<file path="config.mk">
export PLATFORM = asap7
export DESIGN_NAME = prbs_gen_multi_flat
export DESIGN_NICKNAME = d
export VERILOG_FILES = /design/src/rtl/prbs_gen_multi_if.sv /design/src/rtl/prbs_gen_multi.sv /design/src/flat_wrapper.sv
export SDC_FILE = /design/constraint.sdc
export NUM_CORES = 1
export LEC_CHECK = 0
export ABC_AREA = 1
export BUFFER_PORTS_ARGS = -buffer_cell BUFx2_ASAP7_75t_R
export CORE_MARGIN = 1
export CORE_UTILIZATION = 37
export CORNER = BC
export DETAILED_ROUTE_END_ITERATION = 7
export SLEW_MARGIN = 20
export SYNTH_ARGS = -nofsm -noshare
export SYNTH_HDL_FRONTEND = slang
export SYNTH_SLANG_ARGS = --single-unit
</file>
<file path="constraint.sdc">
# times in ps, capacitances in fF
create_clock -name clk160 -period 2960 [get_ports clk160]
set_clock_uncertainty 15 [all_clocks]
set_input_delay 296 -clock clk160 [delete_from_list [all_inputs] [get_ports clk160]]
set_output_delay 296 -clock clk160 [all_outputs]
set_load 1 [all_outputs]
</file>
<file path="src/rtl/prbs_gen_multi_if.sv">
// rtl/prbs_gen_multi_if.sv - control and data bundle for the parallel PRBS generator
interface prbs_gen_multi_if #(
  parameter int W = 128
);
  logic          en;
  logic [1:0]    mode;
  logic          seed_ld;
  logic [30:0]   seed;
  logic          inv;
  logic          err_inj;
  logic [W-1:0]  prbs_out;
  logic          prbs_valid;

  modport master (
    output en, mode, seed_ld, seed, inv, err_inj,
    input  prbs_out, prbs_valid
  );

  modport slave (
    input  en, mode, seed_ld, seed, inv, err_inj,
    output prbs_out, prbs_valid
  );
endinterface

</file>
<file path="src/rtl/prbs_gen_multi.sv">
// rtl/prbs_gen_multi.sv - W-bit-per-cycle PRBS7/15/23/31 generator with seed load,
// inversion, error injection and all-zero lock-up guard
module prbs_gen_multi #(
  parameter int         W            = 128,
  parameter logic [1:0] DEFAULT_MODE = 2'd0
) (
  input  logic           clk160,
  input  logic           rst,
  prbs_gen_multi_if.slave bus
);

  function automatic logic [30:0] order_mask(input logic [1:0] md);
    case (md)
      2'd0:    order_mask = 31'h0000_007F;
      2'd1:    order_mask = 31'h0000_7FFF;
      2'd2:    order_mask = 31'h007F_FFFF;
      default: order_mask = 31'h7FFF_FFFF;
    endcase
  endfunction

  // Never let the all-zero state into the register; it would lock the LFSR.
  function automatic logic [30:0] guard(input logic [30:0] v, input logic [30:0] m);
    guard = ((v & m) == 31'd0) ? m : (v & m);
  endfunction

  logic [30:0]  s;
  logic [1:0]   mode_q;
  logic [30:0]  mask_q;
  logic [4:0]   hi;
  logic [4:0]   lo;
  logic [30:0]  st;
  logic         b;
  logic [W-1:0] gen;
  logic [30:0]  s_adv;
  logic [W-1:0] inj_mask;
  logic [W-1:0] out_q;
  logic         valid_q;

  assign mask_q = order_mask(mode_q);

  // hi/lo are N-1 and M-1 for the active polynomial
  always_comb begin
    case (mode_q)
      2'd0:    begin hi = 5'd6;  lo = 5'd5;  end
      2'd1:    begin hi = 5'd14; lo = 5'd13; end
      2'd2:    begin hi = 5'd22; lo = 5'd17; end
      default: begin hi = 5'd30; lo = 5'd27; end
    endcase
  end

  always_comb begin
    st  = s;
    b   = 1'b0;
    gen = '0;
    for (int i = 0; i < W; i++) begin
      b      = st[hi] ^ st[lo];
      gen[i] = b;
      st     = {st[29:0], b} & mask_q;
    end
    s_adv = st;
  end

  always_comb begin
    inj_mask    = '0;
    inj_mask[0] = bus.err_inj;
  end

  always_ff @(posedge clk160) begin
    if (rst) begin
      s       <= order_mask(DEFAULT_MODE);
      mode_q  <= DEFAULT_MODE;
      out_q   <= '0;
      valid_q <= 1'b0;
    end else begin
      valid_q <= 1'b0;
      if (bus.seed_ld) begin
        s <= guard(bus.seed, mask_q);
      end else if (bus.mode != mode_q) begin
        mode_q <= bus.mode;
        s      <= order_mask(bus.mode);
      end else if (bus.en) begin
        s       <= guard(s_adv, mask_q);
        out_q   <= gen ^ {W{bus.inv}} ^ inj_mask;
        valid_q <= 1'b1;
      end
    end
  end

  assign bus.prbs_out   = out_q;
  assign bus.prbs_valid = valid_q;

endmodule

</file>
<file path="src/flat_wrapper.sv">
// flat-port wrapper written by rule: the top's interface ports become plain ports
module prbs_gen_multi_flat 
#(
  parameter int         W            = 128,
  parameter logic [1:0] DEFAULT_MODE = 2'd0
)
  (clk160, rst, bus_en, bus_mode, bus_seed_ld, bus_seed, bus_inv, bus_err_inj, bus_prbs_out, bus_prbs_valid);
  prbs_gen_multi_if #(.W(W)) bus_i ();
  input  logic clk160;
  input  logic rst;
  input wire logic [$bits(bus_i.en)-1:0] bus_en;
  input wire logic [$bits(bus_i.mode)-1:0] bus_mode;
  input wire logic [$bits(bus_i.seed_ld)-1:0] bus_seed_ld;
  input wire logic [$bits(bus_i.seed)-1:0] bus_seed;
  input wire logic [$bits(bus_i.inv)-1:0] bus_inv;
  input wire logic [$bits(bus_i.err_inj)-1:0] bus_err_inj;
  output wire logic [$bits(bus_i.prbs_out)-1:0] bus_prbs_out;
  output wire logic [$bits(bus_i.prbs_valid)-1:0] bus_prbs_valid;
  assign bus_i.en = bus_en;
  assign bus_i.mode = bus_mode;
  assign bus_i.seed_ld = bus_seed_ld;
  assign bus_i.seed = bus_seed;
  assign bus_i.inv = bus_inv;
  assign bus_i.err_inj = bus_err_inj;
  assign bus_prbs_out = bus_i.prbs_out;
  assign bus_prbs_valid = bus_i.prbs_valid;
  prbs_gen_multi #(.W(W), .DEFAULT_MODE(DEFAULT_MODE)) u_core (.clk160(clk160), .rst(rst), .bus(bus_i));
endmodule
</file>
# Yosys cells after proc, flatten, opt, wreduce, memory -nomap -nowiden

Index checks and enable logic that the tools add are counted.

Register bits after elaboration: 162
Output and inout bits: 129
Word-level logic and storage cells: 803

Order comparisons: 2
Equal/unequal tests: 5
Muxes and demuxes: 522
Bitwise gates (word level): 262
Reductions and logical operators: 8

Operator list:

| operator                                                                      | number |
|---|---|
| 31-bit bitwise AND                                                            | 130 |
| 1-bit binary-select mux with 5-bit select                                     | 256 |
| 1-bit two-way mux                                                             | 257 |
| 31-bit one-hot mux with 3 select lines                                        | 2 |
| 31-bit two-way mux                                                            | 5 |
| 1-bit bitwise XOR                                                             | 128 |
| 128-bit by 1-bit bitwise XOR with 128-bit output                              | 1 |
| 128-bit bitwise XOR                                                           | 1 |
| 31-bit zero test                                                              | 2 |
| 5-bit one-hot mux with 3 select lines                                         | 2 |
| 5-bit by 6-bit less-than comparator with 1-bit output (second input constant) | 2 |
| 2-bit by 1-bit equality test with 1-bit output (second input constant)        | 2 |
| 2-bit equality test (second input constant)                                   | 2 |
| 2-bit zero test                                                               | 2 |
| 3-bit AND reduction                                                           | 1 |
| 3-bit nonzero test                                                            | 1 |
| 3-bit OR reduction                                                            | 1 |
| 2-bit != test                                                                 | 1 |
| 1-bit NOT                                                                     | 2 |
| 2-bit AND reduction                                                           | 1 |

# Depth between registers and ports, before layout

Gate-level depths: netlist of run 1.

Depth after elaboration: 520
Depth in mapped cells: 73
Gate-level depth less buffers: 71

# Least setup slack after synthesis of run 1

OpenSTA, ideal clock, no wires.

Path kind: register to register
Start point: register u_core.mode_q[0]
End point: register u_core.s[22]
Arrival time: 1169.3 ps
Data required time: 2933.9 ps
Setup slack: 1764.6 ps
Cell stages (with the launch flop): 60
Buffers on the path: 1
Path through: DFFHQNx1 INVx4 BUFx4f NOR3x1 NOR2x1 NAND2x1 XOR2x1 AOI21x1 NAND2x1 XOR2x2 AOI21x1 XNOR2x2 OAI21x1 XOR2x2 AOI21x1 XOR2x2 AOI21x1 XNOR2x1 [24 not listed] XNOR2x2 OAI21x1 XNOR2x1 NAND2x1 NAND2x1 INVx1 XOR2x1 OAI21x1 NOR2x1 OAI21x1 AND2x2 OAI21x1 XOR2x2 NOR2x2 NAND3x2 NOR3x2 OAI21x1 AOI21x1

RTL lines:

| what                   | RTL line             | text |
|---|---|---|
| from (decl)            | prbs_gen_multi.sv:27 | `logic [1:0] mode_q;` |
| from (signal assigned) | prbs_gen_multi.sv:79 | `mode_q <= bus.mode;` |
| to (signal assigned)   | prbs_gen_multi.sv:70 | `s <= order_mask(DEFAULT_MODE);` |
| to (signal assigned)   | prbs_gen_multi.sv:77 | `s <= guard(bus.seed, mask_q);` |
| to (signal assigned)   | prbs_gen_multi.sv:80 | `s <= order_mask(bus.mode);` |
| to (decl)              | prbs_gen_multi.sv:26 | `logic [30:0] s;` |

==> qor.yml, run 1 <==
synthesis:
  syn_inst: 2770
  ys_warn_count: 1
  synth_top_area_frac: 0.154
  yosys.area.top_type: "DFFHQNx1"
  mappedNetlistArea_um2: 306
  synthesis.nets: 2809
  synth_area_leaders: "DFFHQNx1 (15%), XOR2x2 (11%), OA21x2 (10%)"
  syn_avg_cell_area_um2: 0.110
  ys_seq_area_frac: 0.154
  synthFlopType: "DFFHQNx1"
  ys_ff_latch: 162
  synthArstFlopShare: 0
  ys_types: 48
final_layout:
  n_antenna_cell: 0
  layout.nets: 2852
  mostFrequentLayoutCell: "INVx1"
  utilization: 0.393
  area_delta_synth_final_pct: 5.43
  layout_common_cells: "INVx1 (413), OA21x2 (300), NOR2x1 (259), XOR2x2 (208), OAI21x1 (207)"
  drive_gt1_frac: 0.342
route:
  first_pass_iters: 4
  initialDrtViolationCount: 474
  wl_per_cell_um: 2.81
  m3WireLength_um: 4280
  ant_nets: 0
  wl_m4_um: 790
  via_count: 23500
  vias_per_cell: 7.61
  routed_wl_um: 8690
  drc_errors: 0
  drt-m2-wl_um: 3470
setup_path:
  slowest_delay_ps: 103
  worstSetupPathType: "reg2reg"
  slowest_stage: "NAND2x2"
  critPathTopFamily: "XOR/XNOR gates"
  endpoint_kind: "flop"
  crit_top_cell: "AOI21x1"
  crit_path_start_kind: "flop"
  arrival_ps: 1618
  crit_buf_inv: 5
  worst-path-max-fanout: 48
  worst_ep_required_time_ps: 3004
grt:
  track_usage: 0.110
  grt_pass1_wl_um: 12700
  grt.overflow.total: 0
  grt_max_degree: 93
  grt_pass1_vias: 20500
floorplan:
  boundaryPins: 168
  die_h_um: 30.7
  die_x_um: 30.7
  initial_utilization: 0.373
  core_um2: 821
  rows: 106
  die_area_um2: 946
clock_tree:
  cts_setup_buffers: 0
  cts_resized: 0
  clk_path_buf_depth: 2
  cts_tree: "done"
  cts_sinks: 162
  cts-root-buf: "BUFx8"
  h-tree-depth: 4
  cts_hold_buf: 0
  cts_buffers: 17
  clk_latency_ps: 67
  clk_pin_slew_worst_paths_ps: 12
flow_run:
  cap_violations: 0
sta:
  fmax_ghz: 0.635
  min_period_ps: 1574
  hold_viol: 0
  post-route-period-util: 0.532
  rsz0062_at_grt: "no"
  finalSetupViolations: 0
  worst_pin_slew_ps: 330
  slew_viol_final: 24
  setup_slack_ps: 1386
  slew_headroom: -0.0301
  fin_setup_tns_ps: 0
outcome:
  outcome: "finished, violations left"
  violations: "max-slew violations"
place:
  port_buffers: 167
  pre_cts_slack_ps: 1421
  gp_congestion: 0.626
  dpl.hpwl_um: 6600
hold_path:
  hold_path.class: "reg2reg"
## area by class of cell
| type | instances | area (um2) |
|---|---|---|
| fill | 4349 | 498 |
| clock inverter | 10 | 1.24 |
| clock buffer | 22 | 6.65 |
| sequential | 162 | 47.3 |
| timing repair buffer | 189 | 15.0 |
| tap | 266 | 7.76 |
| inverter | 442 | 19.9 |
| multi-input combinational | 2001 | 225 |
## synthesized netlist by cell type, types with 3 or more instances
master	number
BUFx12f	3
AO22x1	6
XNOR2x2	27
BUFx4f	11
NOR3x1	41
OR2x2	11
AND2x2	118
NOR2x2	6
XNOR2x1	12
OA211x2	21
OA21x2	300
AO221x1	24
XOR2x2	208
OR3x1	29
NAND2x1	206
AOI21x1	196
NOR3x2	3
BUFx3	17
OR4x1	3
NAND3x1	81
AND3x1	47
XOR2x1	6
AO21x2	3
OAI21x1	207
DFFHQNx1	162
AOI22x1	5
AO21x1	150
BUFx6f	13
BUFx2	118
NOR2x1	261
INVx1	418
INVx2	20
NAND2x2	12
AOI221x1	4
## flip-flops by register name (all words and copies together), names as in the netlist
register               cells
u_core.bus.prbs_out      128
u_core.bus.prbs_valid      1
u_core.mode_q              2
u_core.s                  31
## worst paths after layout
path,start,to,slack [ps],cells past startpoint
setup / recovery,u_core.mode_q[1]$_SDFFE_PP0P_,u_core.s[14]$_SDFFE_PP0P_,1386,61
hold / removal,u_core.s[30]$_SDFFE_PP0P_,u_core.s[30]$_SDFFE_PP0P_,31,2
setup reg to reg,u_core.mode_q[1]$_SDFFE_PP0P_,u_core.s[14]$_SDFFE_PP0P_,1386,61
hold reg to reg,u_core.s[30]$_SDFFE_PP0P_,u_core.s[30]$_SDFFE_PP0P_,31,2
## worst min-delay path: cells and delay by family, from the launching register on
kind	cells	cell delay, ps
flops	1	37
compound gates	2	21
## through the flow
stage,std cells,cell area (um2),hold slack [ps]
finish,3092,322,31.5
global route,3092,322,33.6
CTS,3089,321,32.0
detailed placement,3057,314,31.4
global placement,3057,314,31.0
floorplan,2770,306,28.8
## layer usage
metal  global-route usage  part of all wire
M7                      0                 0
M6                      0                 0
M5                 0.0182             0.017
M4                 0.0248             0.091
M3                  0.224              0.49
M2                  0.265              0.40
## logic make-up (layout without fill, tap and decap cells)
family,Yosys count,after routing,share of synthesized area
AOI/OAI and AO/OA,923,923,0.328
and+or+nand+nor,825,825,0.272
buffers and inverters,607,663,0.112
xor gates and xnor gates,253,253,0.134
DFF,162,162,0.154
Power of run 1 is not shown: default switching activity piles up to over one toggle a cycle in this logic, so the estimate is an artifact.
==> run 2: changes to the inputs <==
- clock period: 2960 -> 1550 ps (I/O delays scaled with it)
==> run 2 against run 1 <==
Non-clock buffer count is 5 higher. Die area unchanged. The run now ends clean. Global-route usage is essentially flat. Critical path depth rose by 2. Via count grew 0.67%. Final cell count barely moved. Sequential share of layout area hardly changed. Utilization decreased by 0.098 points. Maximum frequency rose by 6.6%.
==> qor.yml, run 2 (synthesis results as in run 1) <==
outcome:
  outcome: "complete, no violations"
route:
  ant_nets: 0
  initialDrtViolationCount: 368
  wl_per_cell_um: 2.81
  vias_per_cell: 7.66
  routed_wl_um: 8690
  first_pass_iters: 4
  drc_errors: 0
  via_count: 23700
sta:
  hold_viol: 0
  worst_pin_slew_ps: 288
  setup_slack_ps: 73.1
  finalSetupViolations: 0
  slew_viol_final: 0
  post-route-period-util: 0.953
  fmax_ghz: 0.677
  fin_setup_tns_ps: 0
  min_period_ps: 1477
  rsz0062_at_grt: "no"
  slew_headroom: 0.0990
clock_tree:
  h-tree-depth: 4
  cts_sinks: 162
  clk_path_buf_depth: 2
  cts_tree: "done"
  cts_hold_buf: 0
  cts_resized: 0
  clk_pin_slew_worst_paths_ps: 11
  cts-root-buf: "BUFx8"
  cts_buffers: 17
  cts_setup_buffers: 0
  clk_latency_ps: 72
grt:
  grt_max_degree: 87
  grt_pass1_vias: 20800
  grt_pass1_wl_um: 12700
  track_usage: 0.110
  grt.overflow.total: 0
place:
  gp_congestion: 0.617
  dpl.hpwl_um: 6620
  port_buffers: 167
  placed_area_um2: 314
  pre_cts_slack_ps: 107
final_layout:
  layout_common_cells: "INVx1 (413), OA21x2 (300), NOR2x1 (259), XOR2x2 (208), OAI21x1 (207)"
  area_delta_synth_final_pct: 5.17
  drive_gt1_frac: 0.343
  layout.nets: 2857
  nFillCells: 4314
  postLayoutCellArea_um2: 322
  n_antenna_cell: 0
  largest_register_ffs: 128
  mostFrequentLayoutCell: "INVx1"
setup_path:
  slowest_delay_ps: 82
  worst-path-max-fanout: 30
  arrival_ps: 1513
  critPathLaunch: "u_core.mode_q[1]$_SDFFE_PP0P_"
  r2r_slack_ps: 73
  crit_buf_inv: 6
  worstSetupPathType: "reg2reg"
  r2r_start: "u_core.mode_q[1]$_SDFFE_PP0P_"
  worstRegToRegCells: 63
  crit_cells: 63
  critPathTopFamily: "XOR/XNOR gates"
  crit_path_start_kind: "flop"
  crit_top_cell: "AOI21x1"
  worst_ep_required_time_ps: 1586
  slowest_stage: "DFFHQNx2"
  endpoint_kind: "flop"
floorplan:
  rows: 106
  die_x_um: 30.7
  boundaryPins: 168
  initial_utilization: 0.373
  core_um2: 821
  die_area_um2: 946
  die_h_um: 30.7
hold_path:
  hold_depth: 2
  hold_path.class: "reg2reg"
  worstHoldStart: "u_core.s[30]$_SDFFE_PP0P_"
flow_run:
  cap_violations: 0
==> run 2: routing by layer <==
metal,wire length (um),up-vias,track usage
M2,3500,13300,0.267
M4,737,147,0.0233
M6,0,0,0
M3,4290,1272,0.224
M1,-,9017,-
M5,166,0,0.0187
M7,0,-,0
==> run 2: through the flow <==
step           hold slack [ps]   util  cells
2_1_floorplan             28.8      -   2770
5_1_grt                   33.7  0.392   3095
3_3_place_gp              31.4  0.383   3064
4_1_cts                   31.7  0.392   3094
6_report                  32.3  0.392   3095
3_5_place_dp              31.2  0.383   3064
==> run 2: worst paths after layout <==
check	end
setup / recovery	u_core.s[19]$_SDFFE_PP0P_
setup reg to reg	u_core.s[19]$_SDFFE_PP0P_
hold reg to reg	u_core.s[30]$_SDFFE_PP0P_
hold / removal	u_core.s[30]$_SDFFE_PP0P_
==> run 2: area by class of cell <==
type | count | area, um2 | area share
timing repair buffer | 194 | 15.1 | 0.0469
tap | 266 | 7.76 | 0.0241
multi-input combinational | 2001 | 225 | 0.698
clock buffer | 20 | 6.09 | 0.0189
clock inverter | 10 | 0.904 | 0.00281
inverter | 442 | 19.9 | 0.0618
sequential | 162 | 47.3 | 0.147
==> run 2: tightest hold or removal path: stages, from the launching register on <==
cell      delay, ps
DFFHQNx1         37
AO21x1           15
AOI21x1           6
Power of run 2 is left out for the same reason.
